$ cat src/rtl/ps2_host_rx.sv
// ps2_host_rx - host-side PS/2 frame receiver.
//
// Samples the asynchronous ps2_clk/ps2_data pair in the clk domain, debounces
// the clock, decodes 11-bit frames (start, 8 data bits LSB first, odd parity,
// stop) and queues good bytes for a valid/read consumer.
//
// Build option: define PS2_HOST_RX_FIFO_EN for a 2**FIFO_BITS-entry FIFO;
// otherwise a single holding register is used and FIFO_BITS is ignored.
//
// Ports:
//   clk, reset_n       core clock, asynchronous active-low reset
//   ps2_clk, ps2_data  raw PS/2 lines (asynchronous, idle high)
//   rx_data, rx_valid  head byte and non-empty flag
//   rx_read            pop the head (ignored while rx_valid=0)
//   parity_err         1-cycle pulse: frame dropped for bad parity
//   frame_err          1-cycle pulse: bad start/stop bit or timeout
//   overflow           1-cycle pulse: good byte dropped, storage full
//   busy               frame in progress
module ps2_host_rx #(
  parameter int unsigned FILTER_LEN     = 4,
  parameter int unsigned TIMEOUT_CYCLES = 16384,
  parameter int unsigned FIFO_BITS      = 3
) (
  input  logic       clk,
  input  logic       reset_n,
  input  logic       ps2_clk,
  input  logic       ps2_data,
  output logic [7:0] rx_data,
  output logic       rx_valid,
  input  logic       rx_read,
  output logic       parity_err,
  output logic       frame_err,
  output logic       overflow,
  output logic       busy
);

  localparam int unsigned FW = (FILTER_LEN > 1) ? $clog2(FILTER_LEN) : 1;
  localparam int unsigned TW = (TIMEOUT_CYCLES > 1) ? $clog2(TIMEOUT_CYCLES) : 1;
  localparam logic [FW-1:0] FILT_MAX = FW'(FILTER_LEN - 1);
  localparam logic [TW-1:0] TO_MAX   = TW'(TIMEOUT_CYCLES - 1);

  typedef enum logic [1:0] {IDLE, DATA, PARITY, STOP} state_t;

  logic          clk_s1, clk_s2, dat_s1, dat_s2;
  logic          filt;
  logic [FW-1:0] fcnt;
  logic          strobe;

  state_t        state;
  logic [2:0]    bitcnt;
  logic [7:0]    shreg;
  logic          par_bit;
  logic [TW-1:0] tcnt;
  logic          push;
  logic [7:0]    push_data;

  // Synchronizers and clock filter. The filtered clock flips only after
  // FILTER_LEN consecutive samples disagree with it; a 1->0 flip is the strobe.
  always_ff @(posedge clk or negedge reset_n) begin
    if (!reset_n) begin
      clk_s1 <= 1'b1;
      clk_s2 <= 1'b1;
      dat_s1 <= 1'b1;
      dat_s2 <= 1'b1;
      filt   <= 1'b1;
      fcnt   <= '0;
      strobe <= 1'b0;
    end else begin
      clk_s1 <= ps2_clk;
      clk_s2 <= clk_s1;
      dat_s1 <= ps2_data;
      dat_s2 <= dat_s1;
      strobe <= 1'b0;
      if (clk_s2 == filt) begin
        fcnt <= '0;
      end else if (fcnt == FILT_MAX) begin
        filt   <= clk_s2;
        fcnt   <= '0;
        strobe <= ~clk_s2;
      end else begin
        fcnt <= fcnt + 1'b1;
      end
    end
  end

  // Frame decoder
  always_ff @(posedge clk or negedge reset_n) begin
    if (!reset_n) begin
      state      <= IDLE;
      bitcnt     <= '0;
      shreg      <= '0;
      par_bit    <= 1'b0;
      tcnt       <= '0;
      parity_err <= 1'b0;
      frame_err  <= 1'b0;
      push       <= 1'b0;
      push_data  <= '0;
    end else begin
      parity_err <= 1'b0;
      frame_err  <= 1'b0;
      push       <= 1'b0;

      if (state == IDLE || strobe) tcnt <= '0;
      else                         tcnt <= tcnt + 1'b1;

      unique case (state)
        IDLE: if (strobe) begin
          if (!dat_s2) begin
            state  <= DATA;
            bitcnt <= '0;
          end else begin
            frame_err <= 1'b1;
          end
        end
        DATA: if (strobe) begin
          shreg  <= {dat_s2, shreg[7:1]};
          bitcnt <= bitcnt + 1'b1;
          if (bitcnt == 3'd7) state <= PARITY;
        end
        PARITY: if (strobe) begin
          par_bit <= dat_s2;
          state   <= STOP;
        end
        STOP: if (strobe) begin
          state      <= IDLE;
          frame_err  <= ~dat_s2;
          parity_err <= ~(^{shreg, par_bit});
          push       <= dat_s2 & (^{shreg, par_bit});
          push_data  <= shreg;
        end
        default: state <= IDLE;
      endcase

      // Timeout overrides whatever the case above decided for this cycle.
      if (state != IDLE && !strobe && tcnt == TO_MAX) begin
        state     <= IDLE;
        frame_err <= 1'b1;
        shreg     <= '0;
      end
    end
  end

  assign busy = (state != IDLE);

`ifdef PS2_HOST_RX_FIFO_EN
  localparam int unsigned DEPTH = 2 ** FIFO_BITS;

  logic [7:0]         mem [DEPTH];
  logic [FIFO_BITS:0] wptr, rptr;
  logic               empty, full, pop, do_push;

  assign empty   = (wptr == rptr);
  assign full    = (wptr[FIFO_BITS] != rptr[FIFO_BITS]) &&
                   (wptr[FIFO_BITS-1:0] == rptr[FIFO_BITS-1:0]);
  assign pop     = rx_read & ~empty;
  // A simultaneous pop frees the slot, so a push into a full FIFO still lands.
  assign do_push = push & (~full | pop);

  always_ff @(posedge clk or negedge reset_n) begin
    if (!reset_n) begin
      wptr     <= '0;
      rptr     <= '0;
      overflow <= 1'b0;
    end else begin
      overflow <= push & full & ~pop;
      if (do_push) wptr <= wptr + 1'b1;
      if (pop)     rptr <= rptr + 1'b1;
    end
  end

  always_ff @(posedge clk) begin
    if (do_push) mem[wptr[FIFO_BITS-1:0]] <= push_data;
  end

  assign rx_valid = ~empty;
  assign rx_data  = empty ? '0 : mem[rptr[FIFO_BITS-1:0]];
`else
  logic       hold_valid;
  logic [7:0] hold_data;
  logic       pop;
  logic       unused_fifo_bits;

  assign unused_fifo_bits = (FIFO_BITS != 0);
  assign pop = rx_read & hold_valid;

  always_ff @(posedge clk or negedge reset_n) begin
    if (!reset_n) begin
      hold_valid <= 1'b0;
      hold_data  <= '0;
      overflow   <= 1'b0;
    end else begin
      overflow <= 1'b0;
      if (push) begin
        if (!hold_valid || pop) begin
          hold_data  <= push_data;
          hold_valid <= 1'b1;
        end else begin
          overflow <= 1'b1;
        end
      end else if (pop) begin
        hold_valid <= 1'b0;
      end
    end
  end

  assign rx_valid = hold_valid;
  assign rx_data  = hold_data;
`endif

endmodule
$ cat config.mk
export PLATFORM = asap7
export DESIGN_NAME = ps2_host_rx
export DESIGN_NICKNAME = d
export VERILOG_FILES = /design/src/rtl/ps2_host_rx.sv
export SDC_FILE = /design/constraint.sdc
export NUM_CORES = 1
export LEC_CHECK = 0
export ABC_AREA = 1
export BUFFER_PORTS_ARGS = -buffer_cell BUFx4_ASAP7_75t_R
export CAP_MARGIN = 5
export CORE_MARGIN = 2
export CORE_UTILIZATION = 39
export CORNER = TC
export DETAILED_ROUTE_END_ITERATION = 12
export GPL_TIMING_DRIVEN = 0
export PLACE_DENSITY = 0.53
export SLEW_MARGIN = 0
export SYNTH_ARGS = -nofsm -noshare
export SYNTH_HDL_FRONTEND = slang
export SYNTH_SLANG_ARGS = --single-unit
$ cat constraint.sdc
# times in ps, capacitances in fF
create_clock -name clk -period 740 [get_ports clk]
set_clock_uncertainty 15 [all_clocks]
set_input_delay 148 -clock clk [delete_from_list [all_inputs] [get_ports clk]]
set_output_delay 148 -clock clk [all_outputs]
set_load 1 [all_outputs]
==> results of run 1 <==
stage by stage:
stage          setup slack (ps)  cell area [µm²]   util
3_5_place_dp                411             48.4  0.470
2_1_floorplan               443             44.5      -
5_1_grt                     340             50.2  0.487
6_report                    355             50.2  0.487
3_3_place_gp                412             48.4  0.470
4_1_cts                     350             50.2  0.487
cell usage after synthesis:
library cell   n
DFFASRHQNx1   57
NOR2x1        40
INVx1         36
NAND2x1       21
OR3x1         19
AO21x1        15
OA21x2        15
OAI21x1       14
AND3x1        13
AOI21x1        9
BUFx3          6
NAND2x2        6
AND2x2         5
BUFx2          4
XNOR2x2        4
XOR2x2         4
INVx2          3
AOI22x1        2
NAND3x1        2
NOR2x2         2
NAND3x2        1
NOR3x1         1
OA211x2        1
OR5x1          1
TIEHIx1        1
cells by family (layout without fill, tap and decap cells):
logic type	after synthesis	after routing	synth area share
other cells	1	57	0.00104
xor+xnor	8	8	0.0305
simple gates	111	111	0.253
buf+inv	49	82	0.0610
flops	57	57	0.514
compound gates	56	56	0.141
power groups by stage:
stage | Clock (µW) | Sequential, µW | Combinational (µW)
2_1_floorplan | 0 | 88.2 | 68.4
3_3_place_gp | 0 | 89.4 | 79.6
3_5_place_dp | 0 | 89.4 | 80.1
4_1_cts | 74.1 | 87.2 | 80.2
5_1_grt | 77.2 | 88.0 | 84.9
6_report | 72.3 | 87.1 | 79.3
layout make-up:
type / instances / area share
Timing Repair Buffer: 17 / 0.0346
Sequential cell: 57 / 0.431
Inverter: 39 / 0.0349
Tie cell: 57 / 0.0497
Clock buffer: 16 / 0.0352
Multi-Input combinational cell: 175 / 0.356
Buffer: 10 / 0.0163
Tap cell: 74 / 0.0430
flip-flops by register name, summed over array words and instances, names as in the netlist, 2 cells and up:
name       cells
bitcnt         3
shreg          8
fcnt           2
tcnt          14
rx_data        8
push_data      8
state          2
metal layers:
layer | wire (µm) | part of all wire
M2 | 281 | 0.44
M3 | 295 | 0.46
M4 | 39 | 0.061
M5 | 19 | 0.030
M6 | 0 | 0
M7 | 0 | 0
worst min-delay path by stage:
stage          startpoint     end  slack, ps  cells past startpoint
6_report           clk_s1  clk_s2         27                      1
2_1_floorplan      clk_s1  clk_s2         32                      1
3_3_place_gp       dat_s1  dat_s2         32                      1
4_1_cts            clk_s1  clk_s2         26                      1
5_1_grt            clk_s1  clk_s2         28                      1
3_5_place_dp       clk_s1  clk_s2         33                      1
==> run_results.csv, run 1 <==
group,metric,value,unit
power_and_ir_drop,p_switching,91.2,µW
setup_path,startpoint_type,"flip-flop",
setup_path,cp-startpoint,"state[0]",
finish,drive_gt1_frac,0.226,
finish,areaGrowthSynthToFinish,19.3,%
power_and_ir_drop,pwr-share-clk,0.303,
route,first_iter_violations,42,
synth,synth-seq-cells,57,
floorplanning,fp-row-count,37,
finish,fill_cells,571,
clock_tree,ctsResizeCount,0,
sta,hold_viol_final,0,
setup_path,cp.arrival,222,ps
place,globalplace.congestion,0.533,
setup_path,path_buf_inv,1,
floorplanning,ios,18,
clock_tree,ctsLongestPathBuffers,2,
synth,synth_cell_types,25,
setup_path,crit_cells,2,
sta,fin_crit,385,ps
setup_path,r2r_slack,457,ps
clock_tree,clk_pin_slew,28,ps
setup_path,r2r-start,"state[0]",
route,ant_nets,0,
power_and_ir_drop,pwr_density_cell,4760,mW/mm²
finish,antennaDiodeCount,0,
sta,max_clock_freq,2600,MHz
clock_tree,cts_tree,"done",
route,avgViaCountPerCell,5.60,
grt,grt_usage,0.0410,
setup_path,cp-end-kind,"output port",
setup_path,r2r-end,"push",
synth,synth.largest_area_cell,"DFFASRHQNx1",
sta,final_max_slew_viol_count,0,
power_and_ir_drop,intPower,147,µW
synth,synth_area_leaders,"DFFASRHQNx1, NOR2x1, NAND2x1",
clock_tree,htreeDepth,3,
grt,m2_usage,0.0940,
floorplanning,start_util,0.408,
grt,grt_max_degree,58,
floorplanning,die_x,14.4,µm
setup_path,cp_cell_sequence,"NAND2x2, BUFx4",
clock_tree,cts_buffers,9,
place,dp.cells,429,
route,vias,2494,
setup_path,critPathCapture,"busy",
route,wl,636,µm
sta,finalCritPeriodShare,0.520,
setup_path,crit_path_max_incr_delay,88,ps
setup_path,critPathKind,"flip-flop to output port",
setup_path,critPathRequiredTime,577,ps
place,place_hpwl,465,µm
setup_path,r2r_cells,6,
power_and_ir_drop,power,239,µW
grt,use_m3,0.0747,
finish,final_cell_mix,"DFFASRHQNx1, TIEHIx1, NOR2x1",
route,first_pass_iters,2,
setup_path,critPathMaxFanout,6,
worst_hold_path,hp-class,"flip-flop to flip-flop",
grt,grt_pass1_vias,2364,
clock_tree,cts_hold_buf,0,
synth,synth.top_cell.area_share,0.514,
finish,multi_input_area,17.8,µm²
route,drc,0,
grt,grt-busiest-layer,"M2",
sta,holdWs,27.0,ps
clock_tree,cts_sinks,57,
power_and_ir_drop,switching_share,0.382,
clock_tree,root_buffer,"BUFx2",
sta,setup_violations,0,
grt,use_m4,0.0139,
sta,slew_headroom,0.554,
power_and_ir_drop,leakagePower,0.0358,µW
finish,seq_area,21.6,µm²
place,io_buffers,17,
floorplanning,core_area,103,µm²
power_and_ir_drop,p_seq_frac,0.365,
floorplanning,die_h,14.4,µm
grt,grt_pass1_wl,1100,µm
synth,ys.warnings.count,1,
run,cap_viol_max_count,0,
sta,worst_pin_slew,143,ps
synth,synth_seq_area_share,0.514,
clock_tree,postCtsSetupBuffers,0,
grt,grt_overflow,0,
clock_tree,clk_latency,61,ps
power_and_ir_drop,ir_worst_vdd,0.00119,V
setup_path,cp_slowest_cell,"DFFASRHQNx1",
synth,synth_area,42.1,µm²
synth,avgSynthCellArea,0.149,µm²
sta,finalSetupTns,0,ps
sta,rsz0062_at_grt,"false",
power_and_ir_drop,power_frac_comb,0.332,
finish,nets,371,
run_status,status,"finished clean",
route,post_drt_wl_per_cell,1.43,µm
floorplanning,dieArea,207,µm²
synth,synth_cells,282,
setup_path,cp_top_family,"flip-flops",
finish,layoutNonFillerInstCount,445,
Note: power is estimated with default switching activity, not from simulation.
==> run 2: changes to the inputs <==
--- a/config.mk
+++ b/config.mk
@@ -13,7 +13,7 @@
 export CORNER = TC
 export DETAILED_ROUTE_END_ITERATION = 12
 export GPL_TIMING_DRIVEN = 0
-export PLACE_DENSITY = 0.53
+export PLACE_DENSITY = 0.55
 export SLEW_MARGIN = 0
 export SYNTH_ARGS = -nofsm -noshare
 export SYNTH_HDL_FRONTEND = slang
==> constraint.sdc (replaced) <==
# times in ps, capacitances in fF
create_clock -name clk -period 320 [get_ports clk]
set_clock_uncertainty 15 [all_clocks]
set_input_delay 64 -clock clk [delete_from_list [all_inputs] [get_ports clk]]
set_output_delay 64 -clock clk [all_outputs]
set_load 1 [all_outputs]
==> run 2 against run 1 <==
  * Cell count up 0.45%
  * Worst hold slack worse by 19 ps
  * Final area up 0.44%
  * Clock power up 140%
  * Wire length up 0.47%
  * Global-route usage about the same
  * First-iteration DRC count up 120%
  * Largest power group unchanged
==> run_results.csv, run 2 (same netlist as run 1, synthesis figures left out) <==
group,metric,value,unit
route,drc,0,
finish,fin_area,50.4,µm²
floorplanning,fp-row-count,37,
finish,nets,373,
clock_tree,cts_sinks,57,
sta,rsz0062_at_grt,"false",
grt,grt_usage,0.0406,
setup_path,startpoint_type,"flip-flop",
grt,grt_overflow,0,
sta,final_max_slew_viol_count,0,
finish,drive_gt1_frac,0.231,
sta,setup_ws,20.4,ps
clock_tree,cts_buffers,9,
setup_path,critPathMaxFanout,6,
setup_path,path_buf_inv,1,
run_status,status,"finished clean",
setup_path,crit_path_max_incr_delay,88,ps
grt,grt_pass1_wl,1130,µm
route,wl,639,µm
route,vias,2556,
place,place_hpwl,469,µm
floorplanning,dieArea,207,µm²
sta,hold_viol_final,0,
setup_path,critPathKind,"flip-flop to output port",
sta,setup_violations,0,
setup_path,critPathRequiredTime,241,ps
route,first_pass_iters,3,
setup_path,cp_cell_sequence,"NAND2x2, BUFx4",
place,pre_cts_slack,40.9,ps
grt,grt_max_degree,58,
place,dp.cells,429,
clock_tree,clk_pin_slew,30,ps
clock_tree,ctsLongestPathBuffers,2,
grt,grt_pass1_vias,2439,
sta,worst_pin_slew,139,ps
place,globalplace.congestion,0.533,
place,dpl-instance-area,48.4,µm²
clock_tree,postCtsSetupBuffers,0,
route,first_iter_violations,93,
route,post_drt_wl_per_cell,1.43,µm
clock_tree,clk_latency,61,ps
clock_tree,htreeDepth,3,
route,avgViaCountPerCell,5.72,
setup_path,cp_slowest_cell,"DFFASRHQNx1",
setup_path,cp_top_family,"flip-flops",
sta,fin_crit,300,ps
sta,slew_headroom,0.567,
finish,regMostFlops,"tcnt",
setup_path,cp-end-kind,"output port",
run,cap_viol_max_count,0,
power_and_ir_drop,ir_worst_vdd,0.00286,V
floorplanning,die_h,14.4,µm
finish,final_cell_mix,"DFFASRHQNx1, TIEHIx1, NOR2x1",
floorplanning,die_x,14.4,µm
finish,areaGrowthSynthToFinish,19.8,%
finish,largest_reg_flops,14,
floorplanning,ios,18,
floorplanning,start_util,0.408,
finish,layoutNonFillerInstCount,447,
place,io_buffers,17,
power_and_ir_drop,leakagePower,0.0360,µW
sta,finalSetupTns,0,ps
clock_tree,cts_tree,"done",
finish,antennaDiodeCount,0,
floorplanning,core_area,103,µm²
worst_hold_path,hp-class,"primary input to flip-flop",
power_and_ir_drop,pwr_density_cell,11100,mW/mm²
route,ant_nets,0,
setup_path,cp.arrival,221,ps
sta,max_clock_freq,3340,MHz
clock_tree,root_buffer,"BUFx2",
sta,finalCritPeriodShare,0.936,
run 2: cell types whose count changed in the layout (fill, tap and decap cells not counted):
cell,previous run,this run
BUFx2,15,16
BUFx10,3,2
BUFx8,2,4
run 2: path summary, 6_finish.rpt:
| kind | start | to | slack [ps] | cells after the start |
|---|---|---|---|---|
| hold / removal | ps2_data | dat_s1 | 8 | 2 |
| setup / recovery | state[0] | busy | 20 | 2 |
| min in group asynchronous | reset_n | rx_data[5] | 8 | 1 |
| hold reg to reg | clk_s1 | clk_s2 | 29 | 1 |
| setup reg to reg | state[0] | push | 38 | 6 |
| max in group asynchronous | reset_n | clk_s2 | 206 | 1 |
run 2: area by class of cell:
class                      count  area, µm²
buffer                        10      0.816
multi-input combinational    175       17.8
timing repair buffer          19       1.88
inverter                      39       1.75
fill                         569       52.6
sequential                    57       21.6
tap                           74       2.16
clock buffer                  16       1.84
tie                           57       2.49
run 2: where the power goes:
part / internal [µW] / total (µW) / switching [µW]
Combinational: 72.4 / 184 / 111
Sequential: 175 / 202 / 26.3
Clock: 98.4 / 172 / 73.9
Total: 346 / 557 / 211
run 2: stage by stage:
stage                     power [µW]   util  hold WS (ps)
after detailed placement         391  0.470          32.0
after global placement           390  0.470          31.9
after global routing             582  0.489         0.359
after CTS                        563  0.489          4.60
final                            557  0.489          8.13
after floorplan                  362      -          22.3
run 2: per-layer routing:
metal	share of wire	wire [µm]	track usage	vias up
M4	0.064	41	0.0139	18
M7	0	0	0	-
M5	0.028	18	0.0175	0
M1	-	-	-	1011
M2	0.44	281	0.0947	1456
M6	0	0	0	0
M3	0.46	297	0.0740	71
run 2: timing repair:
action                    CTS  global route
hold endpoints to repair    2             0
hold buffers                2             0
gates resized for setup     0             0
==> run 3: changes to the inputs <==
--- a/config.mk
+++ b/config.mk
@@ -9,11 +9,11 @@
 export BUFFER_PORTS_ARGS = -buffer_cell BUFx4_ASAP7_75t_R
 export CAP_MARGIN = 5
 export CORE_MARGIN = 2
-export CORE_UTILIZATION = 39
+export CORE_UTILIZATION = 55
 export CORNER = TC
 export DETAILED_ROUTE_END_ITERATION = 12
 export GPL_TIMING_DRIVEN = 0
-export PLACE_DENSITY = 0.55
+export PLACE_DENSITY = 0.74
 export SLEW_MARGIN = 0
 export SYNTH_ARGS = -nofsm -noshare
 export SYNTH_HDL_FRONTEND = slang
==> run 3 against run 2 <==
  * Power about the same
  * Global-route usage rose by 1.0 points
  * Largest cell class unchanged
  * Non-clock buffer count unchanged
  * Combinational power barely moved
  * Critical path type unchanged
  * Maximum frequency down 0.75%
  * Largest power group unchanged
  * Worst setup slack got worse by 2.3 ps
  * Highest routed layer unchanged
  * Sequential share of layout area grew 0.33 points
  * Clock-buffer cell count shrank 2
  * Cell count is 2.7% lower
  * Die area down 22%
==> run_results.csv, run 3 (same netlist as run 1, synthesis figures left out) <==
group,metric,value,unit
place,place_hpwl,459,µm
floorplanning,dieArea,162,µm²
clock_tree,cts_sinks,57,
floorplanning,start_util,0.582,
clock_tree,clk_pin_slew,30,ps
setup_path,critPathKind,"flip-flop to output port",
setup_path,cp-end-kind,"output port",
grt,grt_pass1_vias,2497,
power_and_ir_drop,pwr-share-clk,0.307,
sta,final_max_slew_viol_count,0,
power_and_ir_drop,switching_share,0.389,
power_and_ir_drop,ir_worst_vdd,0.00276,V
place,dp.cells,417,
sta,worst_pin_slew,160,ps
sta,rsz0062_at_grt,"false",
run,cap_viol_max_count,0,
sta,max_clock_freq,3310,MHz
route,first_iter_violations,88,
finish,antennaDiodeCount,0,
place,dpl-instance-area,48.1,µm²
finish,drive_gt1_frac,0.231,
finish,areaGrowthSynthToFinish,18.9,%
route,drc,0,
setup_path,crit_path_max_incr_delay,89,ps
sta,setup_violations,0,
floorplanning,ios,18,
run_status,status,"finished clean",
power_and_ir_drop,p_seq_frac,0.363,
power_and_ir_drop,intPower,341,µW
power_and_ir_drop,p_switching,217,µW
clock_tree,ctsResizeCount,0,
sta,fin_crit,302,ps
route,avgViaCountPerCell,5.93,
sta,hold_viol_final,0,
sta,holdWs,5.09,ps
finish,regMostFlops,"tcnt",
grt,grt_usage,0.0507,
setup_path,critPathMaxFanout,6,
finish,final_util,0.692,
power_and_ir_drop,leakagePower,0.0360,µW
finish,final_cell_mix,"DFFASRHQNx1, TIEHIx1, NOR2x1",
clock_tree,cts_buffers,9,
sta,finalSetupTns,0,ps
setup_path,cp.arrival,223,ps
setup_path,critPathRequiredTime,241,ps
worst_hold_path,hp-class,"primary input to asynchronous set/reset pin",
floorplanning,core_area,72.3,µm²
clock_tree,ctsLongestPathBuffers,2,
setup_path,cp_cell_sequence,"NAND2x2, BUFx4",
grt,grt_pass1_wl,1100,µm
route,post_drt_wl_per_cell,1.43,µm
floorplanning,die_x,12.7,µm
grt,grt_max_degree,58,
route,vias,2580,
floorplanning,fp-row-count,31,
finish,largest_reg_flops,14,
route,first_pass_iters,3,
clock_tree,cts_tree,"done",
clock_tree,clk_latency,61,ps
floorplanning,die_h,12.7,µm
finish,layoutNonFillerInstCount,435,
clock_tree,htreeDepth,3,
route,ant_nets,0,
setup_path,cp_slowest_cell,"DFFASRHQNx1",
place,io_buffers,17,
sta,slew_headroom,0.501,
finish,nets,373,
power_and_ir_drop,power_frac_comb,0.330,
setup_path,startpoint_type,"flip-flop",
route,wl,622,µm
sta,finalCritPeriodShare,0.943,
place,globalplace.congestion,0.545,
grt,grt_overflow,0,
clock_tree,postCtsSetupBuffers,0,
power_and_ir_drop,pwr_density_cell,11200,mW/mm²
finish,fin_area,50.0,µm²
clock_tree,root_buffer,"BUFx2",
## run 3: changes by cell type in the layout (fill, tap and decap cells not counted), sizes merged
cell and change:
INV +2, BUF -2
## run 3: worst max-delay path, delay by kind of cell, from the launching register on
kind | cells | cell delay (ps)
buffers and inverters | 1 | 35
flip-flops | 1 | 89
AND/OR/NAND/NOR | 1 | 37
## run 3: metrics by stage
step                      power, µW  setup WS (ps)
after global routing            581           5.24
after CTS                       560           15.7
after global placement          388           38.9
after floorplan                 362           58.0
final                           558           18.1
after detailed placement        391           39.7
## run 3: worst paths after layout
kind / startpoint / endpoint / slack, ps / cells past startpoint
worst max-delay path: state[0] / busy / 18 / 2
min in group clk: ps2_clk / clk_s1 / 9 / 2
max in group asynchronous: reset_n / filt / 209 / 1
worst min register to register: clk_s1 / clk_s2 / 27 / 1
worst min-delay path: reset_n / tcnt[8] / 5 / 1
worst max register to register: state[0] / state[1] / 35 / 7
## run 3: layout make-up
type	instances	area, µm²
Tap cell	62	1.81
Clock buffer	14	1.65
Tie cell	57	2.49
Sequential cell	57	21.6
Buffer	10	0.816
Timing Repair Buffer	19	1.88
Inverter	39	1.75
Multi-Input combinational cell	175	17.8
Clock inverter	2	0.160
Fill cell	426	22.3
## run 3: power groups by stage
stage / registers, µW / logic (µW) / clock network (µW)
2_1_floorplan: 204 / 158 / 0
3_3_place_gp: 207 / 182 / 0
3_5_place_dp: 207 / 184 / 0
4_1_cts: 202 / 185 / 173
5_1_grt: 204 / 194 / 183
6_report: 202 / 184 / 171
## run 3: per-layer routing
metal	share of wire	track usage	routed length [µm]	up-vias
M1	-	-	-	1011
M2	0.40	0.109	250	1440
M3	0.51	0.102	317	103
M4	0.059	0.0159	37	26
M5	0.027	0.0205	17	0
M6	0	0	0	0
M7	0	0	0	-
## run 3: repair_timing
item | 4_1_cts | 5_1_grt
hold buffers | 2 | 0
setup endpoints to repair | 0 | 0
endpoints found under the hold margin | 2 | 0
